### config.mk
export PLATFORM = asap7
export DESIGN_NAME = msrv32_trap_controller_flat
export DESIGN_NICKNAME = d
export VERILOG_FILES = /design/src/rtl/msrv32_trap_controller_if.sv /design/src/rtl/msrv32_trap_controller.sv /design/src/flat_wrapper.sv
export SDC_FILE = /design/constraint.sdc
export NUM_CORES = 1
export LEC_CHECK = 0
export ABC_AREA = 1
export ABC_CLOCK_PERIOD_IN_PS = 150
export BUFFER_PORTS_ARGS = -buffer_cell BUFx2_ASAP7_75t_R
export CAP_MARGIN = 0
export CORE_MARGIN = 2.5
export CORE_UTILIZATION = 43
export CORNER = BC
export CTS_BUF_LIST = BUFx8_ASAP7_75t_R
export CTS_CLUSTER_SIZE = 40
export DETAILED_ROUTE_END_ITERATION = 8
export GPL_TIMING_DRIVEN = 1
export PLACE_DENSITY = 0.8
export SLEW_MARGIN = 5
export SYNTH_ARGS = -nofsm -noshare
export SYNTH_HDL_FRONTEND = slang
export SYNTH_SLANG_ARGS = --single-unit
### constraint.sdc
# times in ps, capacitances in fF
create_clock -name clk_in -period 150 [get_ports clk_in]
set_input_delay 7.5 -clock clk_in [delete_from_list [all_inputs] [get_ports clk_in]]
set_output_delay 7.5 -clock clk_in [all_outputs]
set_load 1 [all_outputs]
### src/rtl/msrv32_trap_controller_if.sv
// Trap-controller bus: decode/CSR status into the controller, trap controls back to the CSR file.
// The controller uses the slave modport; whatever drives decode and CSR status uses master.
interface msrv32_trap_controller_if;
    logic       illegal_instr_in;
    logic       misaligned_instr_in;
    logic       misaligned_load_in;
    logic       misaligned_store_in;
    logic [4:0] opcode_6_2_in;
    logic [2:0] funct3_in;
    logic [6:0] funct7_in;
    logic [4:0] rs1_addr_in;
    logic [4:0] rs2_addr_in;
    logic [4:0] rd_addr_in;
    logic       mie_in;
    logic       meie_in;
    logic       mtie_in;
    logic       msie_in;
    logic       meip_in;
    logic       mtip_in;
    logic       msip_in;

    logic       i_or_e_out;
    logic [3:0] cause_out;
    logic       set_cause_out;
    logic       set_epc_out;
    logic       mie_clear_out;
    logic       mie_set_out;
    logic       instret_inc_out;
    logic       misaligned_exception_out;
    logic [1:0] pc_src_out;
    logic       flush_out;
    logic       trap_taken_out;
    logic [1:0] fsm_state;

    modport slave (
        input  illegal_instr_in, misaligned_instr_in, misaligned_load_in, misaligned_store_in,
               opcode_6_2_in, funct3_in, funct7_in, rs1_addr_in, rs2_addr_in, rd_addr_in,
               mie_in, meie_in, mtie_in, msie_in, meip_in, mtip_in, msip_in,
        output i_or_e_out, cause_out, set_cause_out, set_epc_out, mie_clear_out, mie_set_out,
               instret_inc_out, misaligned_exception_out, pc_src_out, flush_out,
               trap_taken_out, fsm_state
    );

    modport master (
        output illegal_instr_in, misaligned_instr_in, misaligned_load_in, misaligned_store_in,
               opcode_6_2_in, funct3_in, funct7_in, rs1_addr_in, rs2_addr_in, rd_addr_in,
               mie_in, meie_in, mtie_in, msie_in, meip_in, mtip_in, msip_in,
        input  i_or_e_out, cause_out, set_cause_out, set_epc_out, mie_clear_out, mie_set_out,
               instret_inc_out, misaligned_exception_out, pc_src_out, flush_out,
               trap_taken_out, fsm_state
    );
endinterface

### src/rtl/msrv32_trap_controller.sv
// Machine-mode trap sequencer: takes interrupts/exceptions, executes mret and selects the next-PC source.
// Pulse outputs are registered from the next state, so each is exactly one glitch-free cycle wide.
module msrv32_trap_controller (
    input  logic                          clk_in,
    input  logic                          rst_in,
    msrv32_trap_controller_if.slave       bus
);
    typedef enum logic [1:0] {
        RESET       = 2'b00,
        OPERATING   = 2'b01,
        TRAP_TAKEN  = 2'b10,
        TRAP_RETURN = 2'b11
    } state_t;

    state_t     state;
    state_t     next_state;
    logic       is_system;
    logic       is_ecall;
    logic       is_ebreak;
    logic       is_mret;
    logic       irq;
    logic       exc;
    logic       trap;
    logic       trap_is_irq;
    logic [3:0] trap_cause;

    always_comb begin
        is_system = (bus.opcode_6_2_in == 5'b11100) && (bus.funct3_in == 3'b000) &&
                    (bus.rs1_addr_in == 5'd0) && (bus.rd_addr_in == 5'd0);
        is_ecall  = is_system && (bus.funct7_in == 7'b0000000) && (bus.rs2_addr_in == 5'b00000);
        is_ebreak = is_system && (bus.funct7_in == 7'b0000000) && (bus.rs2_addr_in == 5'b00001);
        is_mret   = is_system && (bus.funct7_in == 7'b0011000) && (bus.rs2_addr_in == 5'b00010);
        irq = bus.mie_in && ((bus.meie_in && bus.meip_in) || (bus.msie_in && bus.msip_in) ||
                             (bus.mtie_in && bus.mtip_in));
        exc = bus.illegal_instr_in || bus.misaligned_instr_in || bus.misaligned_load_in ||
              bus.misaligned_store_in || is_ecall || is_ebreak;
        trap        = irq || exc;
        trap_is_irq = irq;
        trap_cause  = 4'd0;
        // Interrupts outrank every exception; within each class the first match wins.
        if (irq) begin
            if (bus.meie_in && bus.meip_in)      trap_cause = 4'd11;
            else if (bus.msie_in && bus.msip_in) trap_cause = 4'd3;
            else                                 trap_cause = 4'd7;
        end else begin
            if (bus.misaligned_instr_in)         trap_cause = 4'd0;
            else if (bus.illegal_instr_in)       trap_cause = 4'd2;
            else if (is_ebreak)                  trap_cause = 4'd3;
            else if (is_ecall)                   trap_cause = 4'd11;
            else if (bus.misaligned_load_in)     trap_cause = 4'd4;
            else                                 trap_cause = 4'd6;
        end
    end

    always_comb begin
        next_state = OPERATING;
        case (state)
            OPERATING: begin
                if (trap)         next_state = TRAP_TAKEN;
                else if (is_mret) next_state = TRAP_RETURN;
                else              next_state = OPERATING;
            end
            default: next_state = OPERATING;
        endcase
    end

    always_ff @(posedge clk_in) begin
        if (rst_in) begin
            state                        <= RESET;
            bus.pc_src_out               <= 2'b00;
            bus.flush_out                <= 1'b1;
            bus.set_cause_out            <= 1'b0;
            bus.set_epc_out              <= 1'b0;
            bus.mie_clear_out            <= 1'b0;
            bus.trap_taken_out           <= 1'b0;
            bus.mie_set_out              <= 1'b0;
            bus.cause_out                <= 4'd0;
            bus.i_or_e_out               <= 1'b0;
            bus.misaligned_exception_out <= 1'b0;
        end else begin
            state              <= next_state;
            bus.flush_out      <= (next_state != OPERATING);
            bus.set_cause_out  <= (next_state == TRAP_TAKEN);
            bus.set_epc_out    <= (next_state == TRAP_TAKEN);
            bus.mie_clear_out  <= (next_state == TRAP_TAKEN);
            bus.trap_taken_out <= (next_state == TRAP_TAKEN);
            bus.mie_set_out    <= (next_state == TRAP_RETURN);
            case (next_state)
                RESET:       bus.pc_src_out <= 2'b00;
                TRAP_RETURN: bus.pc_src_out <= 2'b01;
                TRAP_TAKEN:  bus.pc_src_out <= 2'b10;
                default:     bus.pc_src_out <= 2'b11;
            endcase
            if (next_state == TRAP_TAKEN) begin
                bus.cause_out                <= trap_cause;
                bus.i_or_e_out               <= trap_is_irq;
                bus.misaligned_exception_out <= !trap_is_irq &&
                    ((trap_cause == 4'd0) || (trap_cause == 4'd4) || (trap_cause == 4'd6));
            end
        end
    end

    assign bus.instret_inc_out = (state == OPERATING) && !trap;
    assign bus.fsm_state       = state;
endmodule

### src/flat_wrapper.sv
// flat-port wrapper written by rule: the top's interface ports become plain ports
module msrv32_trap_controller_flat 
  (clk_in, rst_in, bus_illegal_instr_in, bus_misaligned_instr_in, bus_misaligned_load_in, bus_misaligned_store_in, bus_opcode_6_2_in, bus_funct3_in, bus_funct7_in, bus_rs1_addr_in, bus_rs2_addr_in, bus_rd_addr_in, bus_mie_in, bus_meie_in, bus_mtie_in, bus_msie_in, bus_meip_in, bus_mtip_in, bus_msip_in, bus_i_or_e_out, bus_cause_out, bus_set_cause_out, bus_set_epc_out, bus_mie_clear_out, bus_mie_set_out, bus_instret_inc_out, bus_misaligned_exception_out, bus_pc_src_out, bus_flush_out, bus_trap_taken_out, bus_fsm_state);
  msrv32_trap_controller_if bus_i ();
  input  logic clk_in;
  input  logic rst_in;
  input wire logic [$bits(bus_i.illegal_instr_in)-1:0] bus_illegal_instr_in;
  input wire logic [$bits(bus_i.misaligned_instr_in)-1:0] bus_misaligned_instr_in;
  input wire logic [$bits(bus_i.misaligned_load_in)-1:0] bus_misaligned_load_in;
  input wire logic [$bits(bus_i.misaligned_store_in)-1:0] bus_misaligned_store_in;
  input wire logic [$bits(bus_i.opcode_6_2_in)-1:0] bus_opcode_6_2_in;
  input wire logic [$bits(bus_i.funct3_in)-1:0] bus_funct3_in;
  input wire logic [$bits(bus_i.funct7_in)-1:0] bus_funct7_in;
  input wire logic [$bits(bus_i.rs1_addr_in)-1:0] bus_rs1_addr_in;
  input wire logic [$bits(bus_i.rs2_addr_in)-1:0] bus_rs2_addr_in;
  input wire logic [$bits(bus_i.rd_addr_in)-1:0] bus_rd_addr_in;
  input wire logic [$bits(bus_i.mie_in)-1:0] bus_mie_in;
  input wire logic [$bits(bus_i.meie_in)-1:0] bus_meie_in;
  input wire logic [$bits(bus_i.mtie_in)-1:0] bus_mtie_in;
  input wire logic [$bits(bus_i.msie_in)-1:0] bus_msie_in;
  input wire logic [$bits(bus_i.meip_in)-1:0] bus_meip_in;
  input wire logic [$bits(bus_i.mtip_in)-1:0] bus_mtip_in;
  input wire logic [$bits(bus_i.msip_in)-1:0] bus_msip_in;
  output wire logic [$bits(bus_i.i_or_e_out)-1:0] bus_i_or_e_out;
  output wire logic [$bits(bus_i.cause_out)-1:0] bus_cause_out;
  output wire logic [$bits(bus_i.set_cause_out)-1:0] bus_set_cause_out;
  output wire logic [$bits(bus_i.set_epc_out)-1:0] bus_set_epc_out;
  output wire logic [$bits(bus_i.mie_clear_out)-1:0] bus_mie_clear_out;
  output wire logic [$bits(bus_i.mie_set_out)-1:0] bus_mie_set_out;
  output wire logic [$bits(bus_i.instret_inc_out)-1:0] bus_instret_inc_out;
  output wire logic [$bits(bus_i.misaligned_exception_out)-1:0] bus_misaligned_exception_out;
  output wire logic [$bits(bus_i.pc_src_out)-1:0] bus_pc_src_out;
  output wire logic [$bits(bus_i.flush_out)-1:0] bus_flush_out;
  output wire logic [$bits(bus_i.trap_taken_out)-1:0] bus_trap_taken_out;
  output wire logic [$bits(bus_i.fsm_state)-1:0] bus_fsm_state;
  assign bus_i.illegal_instr_in = bus_illegal_instr_in;
  assign bus_i.misaligned_instr_in = bus_misaligned_instr_in;
  assign bus_i.misaligned_load_in = bus_misaligned_load_in;
  assign bus_i.misaligned_store_in = bus_misaligned_store_in;
  assign bus_i.opcode_6_2_in = bus_opcode_6_2_in;
  assign bus_i.funct3_in = bus_funct3_in;
  assign bus_i.funct7_in = bus_funct7_in;
  assign bus_i.rs1_addr_in = bus_rs1_addr_in;
  assign bus_i.rs2_addr_in = bus_rs2_addr_in;
  assign bus_i.rd_addr_in = bus_rd_addr_in;
  assign bus_i.mie_in = bus_mie_in;
  assign bus_i.meie_in = bus_meie_in;
  assign bus_i.mtie_in = bus_mtie_in;
  assign bus_i.msie_in = bus_msie_in;
  assign bus_i.meip_in = bus_meip_in;
  assign bus_i.mtip_in = bus_mtip_in;
  assign bus_i.msip_in = bus_msip_in;
  assign bus_i_or_e_out = bus_i.i_or_e_out;
  assign bus_cause_out = bus_i.cause_out;
  assign bus_set_cause_out = bus_i.set_cause_out;
  assign bus_set_epc_out = bus_i.set_epc_out;
  assign bus_mie_clear_out = bus_i.mie_clear_out;
  assign bus_mie_set_out = bus_i.mie_set_out;
  assign bus_instret_inc_out = bus_i.instret_inc_out;
  assign bus_misaligned_exception_out = bus_i.misaligned_exception_out;
  assign bus_pc_src_out = bus_i.pc_src_out;
  assign bus_flush_out = bus_i.flush_out;
  assign bus_trap_taken_out = bus_i.trap_taken_out;
  assign bus_fsm_state = bus_i.fsm_state;
  msrv32_trap_controller u_core (.clk_in(clk_in), .rst_in(rst_in), .bus(bus_i));
endmodule
==> results of run 1 <==
## cells by family after synthesis
| logic type | after synthesis |
|---|---|
| simple gates | 72 |
| flops | 12 |
| buf+inv | 38 |
| compound gates | 16 |
## final timing paths
kind	start	to	slack [ps]
setup / recovery	u_core.bus.fsm_state[1]	u_core.bus.pc_src_out[1]	4
hold / removal	bus_misaligned_load_in	u_core.bus.mie_set_out	2
setup reg to reg	u_core.bus.fsm_state[1]	u_core.bus.pc_src_out[1]	4
hold reg to reg	u_core.bus.cause_out[0]	u_core.bus.cause_out[0]	49
## critical path, cell delays in order (launching register included)
cell	delay, ps
DFFHQNx1	35
INVx1	9
NOR2x1	17
AND3x1	21
AND4x1	20
AND2x2	17
INVx2	6
OA21x2	16
## routing by layer
layer,vias up,track usage
M7,-,0
M6,0,0
M5,0,0.0274
M4,27,0.0425
M3,71,0.0701
M2,575,0.0589
M1,556,-
## through the flow
| stage | cells | util | power (W) |
|---|---|---|---|
| 3_3_place_gp | 241 | 0.655 | 0.000251 |
| 5_1_grt | 248 | 0.685 | 0.000425 |
| 3_5_place_dp | 241 | 0.655 | 0.000253 |
| 6_report | 248 | 0.685 | 0.000413 |
| 4_1_cts | 248 | 0.685 | 0.000416 |
| 2_1_floorplan | 138 | - | 0.000201 |
## report_power, final
part | internal, W | total [W] | switching, W | leakage, nW
combinational | 0.0000569 | 0.000117 | 0.0000606 | 9.95
sequential | 0.000130 | 0.000133 | 0.00000233 | 1.92
clock | 0.000120 | 0.000163 | 0.0000433 | 0.609
total | 0.000307 | 0.000413 | 0.000106 | 12.5
## sequential cells by signal, summed over array words and instances (netlist names)
signal                               flops
u_core.bus.pc_src_out                    1
u_core.bus.cause_out                     4
u_core.bus.flush_out                     1
u_core.bus.mie_set_out                   1
u_core.bus.set_cause_out                 1
u_core.bus.misaligned_exception_out      1
u_core.bus.i_or_e_out                    1
u_core.bus.fsm_state                     2
## area by class of cell
| cell class | count | area [um2] |
|---|---|---|
| multi-input combinational | 88 | 8.81 |
| sequential | 12 | 3.50 |
| inverter | 33 | 1.50 |
| fill | 165 | 9.64 |
| tap | 40 | 1.17 |
| timing repair buffer | 71 | 5.31 |
| clock buffer | 4 | 0.700 |
## cells in the final DEF, fill, tap and decap left out
cell,count
AOI21x1,8
NAND2x2,2
INVx2,2
DFFHQNx1,12
AOI22x1,1
BUFx2,62
BUFx3,9
NOR3x1,2
AND4x1,4
INVx3,1
NAND2x1,23
AND2x2,4
OR4x1,1
AND5x1,1
AND2x4,2
INVx1,30
AND3x1,6
OA21x2,1
NAND3x1,2
OAI21x1,4
AO21x1,2
OR3x1,1
BUFx8,4
NOR2x1,23
NOR2x2,1
## timing repair
action                     in CTS  in global routing
hold endpoints to repair        7                  0
setup endpoints to repair       0                  2
gates resized for setup         0                  1
hold buffers                    3                  0
==> reports/qor.yml, run 1 <==
outcome:
  status: "complete, no violations"
worst_setup_path:
  cp_max_fo: 4
  r2r_cells: 7
  worstSetupPathType: "reg2reg"
  crit_path_end_kind: "register"
  required_ps: 178
  cp.arrival_ps: 175
  cp-start-kind: "register"
sta:
  tightestPinTransition_ps: 36.6
  hold_ws_ps: 1.81
  drv_slew: 0
  rsz0062_at_grt: "true"
  setup_viol: 0
  fmax_mhz: 6840
  period_minus_slack_ps: 146
  post-route-period-util: 0.975
  worst_slack_ps: 3.70
  slew_headroom: 0.885
  hold_viol: 0
  fin_worst_skew_ps: 0.394
  fin_setup_tns_ps: 0
clocking:
  clk_pin_slew_ps: 9
  numClockSinks: 12
  insertion_delay_ps: 32
  cts_tree: "built"
  clockRootBuffer: "BUFx8"
  htreeDepth: 1
  clk_path_buf_depth: 2
  post-cts-setup-buffer-count: 0
  cts_buffers: 3
die:
  fp.dieH_um: 10.7
  initial_utilization: 0.458
  die_x_um: 10.7
  io_pins: 60
  std_cell_rows: 20
  coreArea_um2: 30.6
  die_area_um2: 115
synthesis:
  synth_common_cells: "INVx1 (32), NAND2x1 (24), NOR2x1 (23), DFFHQNx1 (12), AOI21x1 (8)"
  synth_fp_nets: 181
  synth_flop_cell: "DFFHQNx1"
  seq_area_frac_synth: 0.250
  netlist_instances: 138
  synthSimpleGateAreaFrac: 0.490
  synth_top_area_frac: 0.250
  synthXorXnorAreaFrac: 0
  synth_top_area_cell: "DFFHQNx1"
  yosysMostFrequentCell: "INVx1"
  synth-compound-area-share: 0.130
  syn-cell-area_um2: 14.0
  yosysWarnings: 1
  avgSynthCellArea_um2: 0.102
  synth-seq-cells: 12
  synth-async-reset-ratio: 0
  ys_top_cells_by_area: "DFFHQNx1 (25%), NAND2x1 (15%), NOR2x1 (14%)"
  synth_comb_area_leader: "simple AND/OR/NAND/NOR gates"
  synthAdderAreaFrac: 0
  post_synth_num_cell_types: 22
pwr:
  leakage_nw: 12.5
  peakVddDrop_v: 0.0127
  power_density_nw_per_um2: 19700
drt:
  wl_m2_um: 113
  antenna_left: 0
  wl_m4_um: 75
  wire_per_inst_um: 1.47
  drt_iter0_drc: 5
  avgViaCountPerCell: 4.96
  vias: 1229
  routed.top_layer: "M5"
  dr.pass1.iters: 2
  wirelength_um: 364
  drcViolationCount: 0
  wl_m3_um: 141
place:
  io_buffers: 59
  placed_area_um2: 20.0
  gp_congestion: 0.464
  pre_cts_ws_ps: -13.4
  hpwl_um: 356
global_routing:
  overflow: 0
  grt_max_degree: 8
  grt_pass1_wl_um: 572
  grtUsageTotal: 0.0396
  grt_pass1_vias: 1287
finish:
  finalNetCount: 252
  layout-drive-gt1-share: 0.423
  final_cell_area_um2: 21.0
  diodes: 0
  syn2layout_area_growth_pct: 49.7
run:
  maxCapViolCount: 0
worst_hold_path:
  min_path_cells: 3
  hold_path.class: "in2reg"
No activity file was read; power rests on OpenSTA's default activity.
==> inputs of run 2 (changes only) <==
ABC_AREA = default   (was 1)
CORE_ASPECT_RATIO = 0.8   (was default)
CORE_UTILIZATION = 38   (was 43)
PLACE_DENSITY = 0.78   (was 0.8)
REMOVE_ABC_BUFFERS = 1   (was default)
==> reports/qor.yml, run 2 <==
clocking:
  numClockSinks: 12
  htreeDepth: 1
  clk_pin_slew_ps: 8
  insertion_delay_ps: 32
  clockRootBuffer: "BUFx8"
  clk_path_buf_depth: 2
  cts_tree: "built"
  post-cts-setup-buffer-count: 0
  cts_buffers: 3
finish:
  final_cell_mix: "BUFx2 (56), INVx1 (21), BUFx3 (16)"
  largest_reg_flops: 4
  layout-drive-gt1-share: 0.604
  finish.utilization: 0.692
  syn2layout_area_growth_pct: 68.3
  finalNetCount: 204
  fillers: 144
  stdcell_count: 191
  layout_commonest_cell: "BUFx2"
  top_register: "u_core.bus.cause_out"
  diodes: 0
drt:
  wire_per_inst_um: 1.86
  avgViaCountPerCell: 5.52
  wirelength_um: 356
  antenna_left: 0
  dr.pass1.iters: 4
  drcViolationCount: 0
  drt_iter0_drc: 23
  vias: 1055
synthesis:
  avgSynthCellArea_um2: 0.117
  post_synth_num_cell_types: 24
  netlist_instances: 87
  yosysMostFrequentCell: "INVx1"
  synth_top_area_frac: 0.344
  syn-cell-area_um2: 10.2
  seq_area_frac_synth: 0.344
  synth_top_area_cell: "DFFHQNx1"
  yosysWarnings: 1
  synth_flop_cell: "DFFHQNx1"
  synth-async-reset-ratio: 0
  ys_top_cells_by_area: "DFFHQNx1 (34%), INVx1 (9.0%), OA211x2 (5.7%)"
  synth_common_cells: "INVx1 (21), DFFHQNx1 (12), AND3x1 (5), OA211x2 (5)"
  synth-seq-cells: 12
worst_setup_path:
  cp-start-kind: "input port"
  r2r_end: "u_core.bus.cause_out[3]"
  crit_path_end_kind: "output port"
  r2r_cells: 5
  worst-path-buf-inv: 2
  cp_slowest_cell: "OR4x2"
  cp_top_family: "simple AND/OR/NAND/NOR gates"
  path_cells: "BUFx6f -> OR4x1 -> OR5x1 -> OR4x2 -> AND4x2 -> BUFx3"
  cp.arrival_ps: 142
  cp_max_fo: 6
  cp_slowest_stage_delay_ps: 40
  r2r-start: "u_core.bus.fsm_state[0]"
  worstSetupPathType: "in2out"
  required_ps: 143
  r2r_slack_ps: 4
sta:
  period_minus_slack_ps: 149
  tightestPinTransition_ps: 45.6
  fmax_mhz: 6710
  slew_headroom: 0.857
  fin_worst_skew_ps: 0.473
  post-route-period-util: 0.993
  hold_viol: 0
  rsz0062_at_grt: "true"
  fin_setup_tns_ps: 0
  setup_viol: 0
  hold_ws_ps: 0.791
  drv_slew: 0
global_routing:
  grt_pass1_wl_um: 514
  grt_max_degree: 10
  overflow: 0
  grtUsageTotal: 0.0407
  grt_pass1_vias: 1061
run:
  maxCapViolCount: 0
pwr:
  peakVddDrop_v: 0.0133
  power_density_nw_per_um2: 21700
  leakage_nw: 10.4
worst_hold_path:
  min_path_cells: 3
  min_to: "u_core.bus.pc_src_out[1]"
  hold_path.class: "in2reg"
  worstHoldStart: "rst_in"
die:
  die_area_um2: 104
  fp.dieH_um: 9.63
  initial_utilization: 0.411
  die_x_um: 10.8
  io_pins: 60
  std_cell_rows: 16
  coreArea_um2: 24.7
outcome:
  status: "complete, no violations"
place:
  io_buffers: 59
  gp_congestion: 0.503
  place_inst: 187
  hpwl_um: 332
==> run 2: changes by cell type in the layout (fill, tap and decap cells not counted), sizes merged, moves of 5 or more <==
cell,previous run,this run
NAND2,25,4
NOR2,24,3
INV,33,21
AOI21,8,3
OA211,0,5
==> run 2: worst max path at each step <==
stage	startpoint	end	depth (start not counted)
global placement	bus_rs1_addr_in[2]	u_core.bus.misaligned_exception_out	7
floorplan	bus_rs1_addr_in[2]	u_core.bus.misaligned_exception_out	6
global route	bus_rs1_addr_in[2]	bus_instret_inc_out	6
CTS	bus_rs1_addr_in[2]	bus_instret_inc_out	6
detailed placement	bus_rs1_addr_in[2]	u_core.bus.misaligned_exception_out	7
finish	bus_rs1_addr_in[2]	bus_instret_inc_out	6
==> run 2: routing by layer <==
| layer | vias up | routed length [um] | track usage |
|---|---|---|---|
| M1 | 445 | - | - |
| M2 | 504 | 107 | 0.0590 |
| M3 | 82 | 129 | 0.0659 |
| M4 | 24 | 90 | 0.0606 |
| M5 | 0 | 29 | 0.0208 |
| M6 | 0 | 0 | 0 |
| M7 | - | 0 | 0 |
==> run 2: power breakdown <==
part	leakage, nW	switching (W)	total [W]	internal [W]
combinational	7.99	0.0000416	0.000103	0.0000612
clock	0.457	0.0000392	0.000130	0.0000903
sequential	1.91	0.00000461	0.000138	0.000134
==> run 2: layout make-up <==
| cell class | count | area (um2) | area share |
|---|---|---|---|
| well taps | 32 | 0.933 | 0.0546 |
| clock buffers | 3 | 0.525 | 0.0307 |
| multi-input cells | 49 | 5.45 | 0.319 |
| flip-flops and latches | 12 | 3.50 | 0.205 |
| repair buffers | 74 | 5.77 | 0.338 |
| inverters | 21 | 0.919 | 0.0537 |
==> run 2: cells by family (layout without fill, tap and decap cells) <==
| group | count (synthesis) | in the layout | synth area share |
|---|---|---|---|
| and+or+nand+nor | 30 | 30 | 0.288 |
| AOI/OAI and AO/OA | 19 | 19 | 0.237 |
| DFF | 12 | 12 | 0.344 |
| buffers and inverters | 26 | 98 | 0.131 |
==> run 2: per-stage QoR <==
stage               worst slack [ps]  area (um2)  total power, W
CTS                          -0.0781        16.8        0.000370
floorplan                      -35.9        9.75        0.000183
global route                   -1.37        17.1        0.000381
detailed placement             -45.4        16.2        0.000242
finish                         0.983        17.1        0.000371
global placement               -43.4        16.2        0.000241
==> run 2: tightest hold or removal path: cells and delay by family <==
family | cells | cell delay, ps
AOI/OAI and AO/OA | 1 | 8
buffers and inverters | 2 | 27
==> run 2: what timing repair did <==
item / CTS / global route
endpoints found under the setup margin: 7 / 5
resized for setup: 2 / 8
pin swaps: 6 / 2
hold buffers: 1 / 0
hold endpoints to repair: 4 / 0
==> inputs of run 3 (changes only) <==
CELL_PAD_IN_SITES_DETAIL_PLACEMENT = 1   (was default)
CELL_PAD_IN_SITES_GLOBAL_PLACEMENT = 1   (was default)
CORE_UTILIZATION = 27   (was 38)
PLACE_DENSITY = default   (was 0.78)
PLACE_DENSITY_LB_ADDON = 0.1   (was default)
==> reports/qor.yml, run 3 (same netlist as run 2, synthesis figures left out) <==
worst_setup_path:
  cp_top_family: "simple AND/OR/NAND/NOR gates"
  setup.worst_path.end: "bus_instret_inc_out"
  cp.arrival_ps: 146
  r2r-start: "u_core.bus.fsm_state[0]"
  path_depth: 7
  cp-start-kind: "input port"
  path_common_cell: "BUFx3"
  required_ps: 143
  r2r_end: "u_core.bus.cause_out[1]"
  worst-path-buf-inv: 3
  cp_slowest_cell: "OR4x2"
  crit_path_end_kind: "output port"
  worstSetupPathType: "in2out"
  cp_slowest_stage_delay_ps: 35
  crit_start: "bus_funct7_in[0]"
  path_cells: "BUFx6f -> OR4x1 -> OR5x1 -> OR4x2 -> BUFx3 -> AND4x2 -> BUFx3"
  r2r_cells: 5
  r2r_slack_ps: 8
  cp_max_fo: 2
sta:
  tightestPinTransition_ps: 44.1
  rsz0062_at_grt: "true"
  worst_slack_ps: -3.63
  period_minus_slack_ps: 154
  fin_setup_tns_ps: -6.94
  post-route-period-util: 1.02
  setup_viol: 2
  drv_slew: 0
  hold_ws_ps: 0.661
  hold_viol: 0
  slew_headroom: 0.862
  fin_worst_skew_ps: 0.961
  fmax_mhz: 6510
global_routing:
  grt_util_m2: 0.0577
  busiest_layer: "M3"
  grtUsageTotal: 0.0390
  grt_util_m4: 0.0310
  grt_pass1_wl_um: 589
  overflow: 0
  use_m3: 0.0672
  grt_pass1_vias: 1163
  grt_max_degree: 10
clocking:
  htreeDepth: 1
  cts_tree: "built"
  insertion_delay_ps: 33
  cts_buffers: 3
  numClockSinks: 12
  clockRootBuffer: "BUFx8"
  clk_pin_slew_ps: 9
  clk_path_buf_depth: 2
finish:
  largest_reg_flops: 4
  layout-drive-gt1-share: 0.602
  final_cell_mix: "BUFx2 (55), INVx1 (21), BUFx3 (16)"
  diodes: 0
  syn2layout_area_growth_pct: 72.7
  finalNetCount: 205
  top_register: "u_core.bus.cause_out"
  layout_commonest_cell: "BUFx2"
pwr:
  power_density_nw_per_um2: 23200
  peakVddDrop_v: 0.00445
  leakage_nw: 10.9
die:
  die_area_um2: 124
  io_pins: 60
  coreArea_um2: 34.9
  die_x_um: 11.9
  std_cell_rows: 19
  fp.dieH_um: 10.5
  initial_utilization: 0.291
drt:
  drt_iter0_drc: 6
  dr.pass1.iters: 4
  avgViaCountPerCell: 5.33
  vias: 1060
  wirelength_um: 385
  wire_per_inst_um: 1.93
  antenna_left: 0
  drcViolationCount: 0
worst_hold_path:
  hold_path.class: "in2reg"
  worstHoldStart: "rst_in"
place:
  hpwl_um: 355
  gp_congestion: 0.480
  io_buffers: 59
run:
  maxCapViolCount: 0
outcome:
  violations: "setup timing"
  status: "finished with violations"
## run 3: worst register-to-register path: stages (launching register included)
cell and delay (ps):
DFFHQNx1 35, INVx1 10, NAND2x1 17, AOI21x1 22, OA211x2 37, AOI211x1 11
## run 3: worst min-delay path by stage
stage	cells past startpoint	endpoint	slack [ps]
CTS	3	u_core.bus.pc_src_out[1]	0.4
finish	3	u_core.bus.pc_src_out[1]	0.7
global route	3	u_core.bus.pc_src_out[1]	2
global placement	2	u_core.bus.pc_src_out[1]	24
floorplan	1	u_core.bus.pc_src_out[1]	2
detailed placement	2	u_core.bus.pc_src_out[1]	24
## run 3: layer usage
layer	wire length, um	part of all wire
M4	57	0.15
M2	109	0.28
M5	64	0.17
M3	153	0.40
M6	0	0
M7	0	0
## run 3: metrics by stage
stage / utilization / std cells / cell area [um2] / total power [W] / setup WS, ps
after detailed placement: 0.469 / 192 / 16.4 / 0.000243 / -44.6
final: 0.503 / 199 / 17.6 / 0.000407 / -3.63
after global routing: 0.503 / 199 / 17.6 / 0.000419 / -6.95
after global placement: 0.469 / 192 / 16.4 / 0.000241 / -42.6
after CTS: 0.503 / 199 / 17.5 / 0.000409 / -3.88
after floorplan: - / 82 / 9.75 / 0.000183 / -35.9
## run 3: power breakdown
part           switching (W)  total [W]  internal (W)
registers         0.00000433   0.000138      0.000134
clock network      0.0000460   0.000166      0.000120
logic              0.0000415   0.000103     0.0000611
## run 3: cell type report
| class | instances | area (um2) |
|---|---|---|
| fill | 281 | 17.4 |
| clock buffer | 4 | 0.700 |
| multi-input combinational | 49 | 5.34 |
| tap | 38 | 1.11 |
| sequential | 12 | 3.50 |
| inverter | 21 | 0.919 |
| timing repair buffer | 75 | 5.99 |
## run 3: repair_timing
item	4_1_cts	5_1_grt
setup buffers	2	0
hold buffers	1	0
resized for setup	9	1
endpoints found under the setup margin	6	6
hold endpoints to repair	4	0
pin swaps	10	2
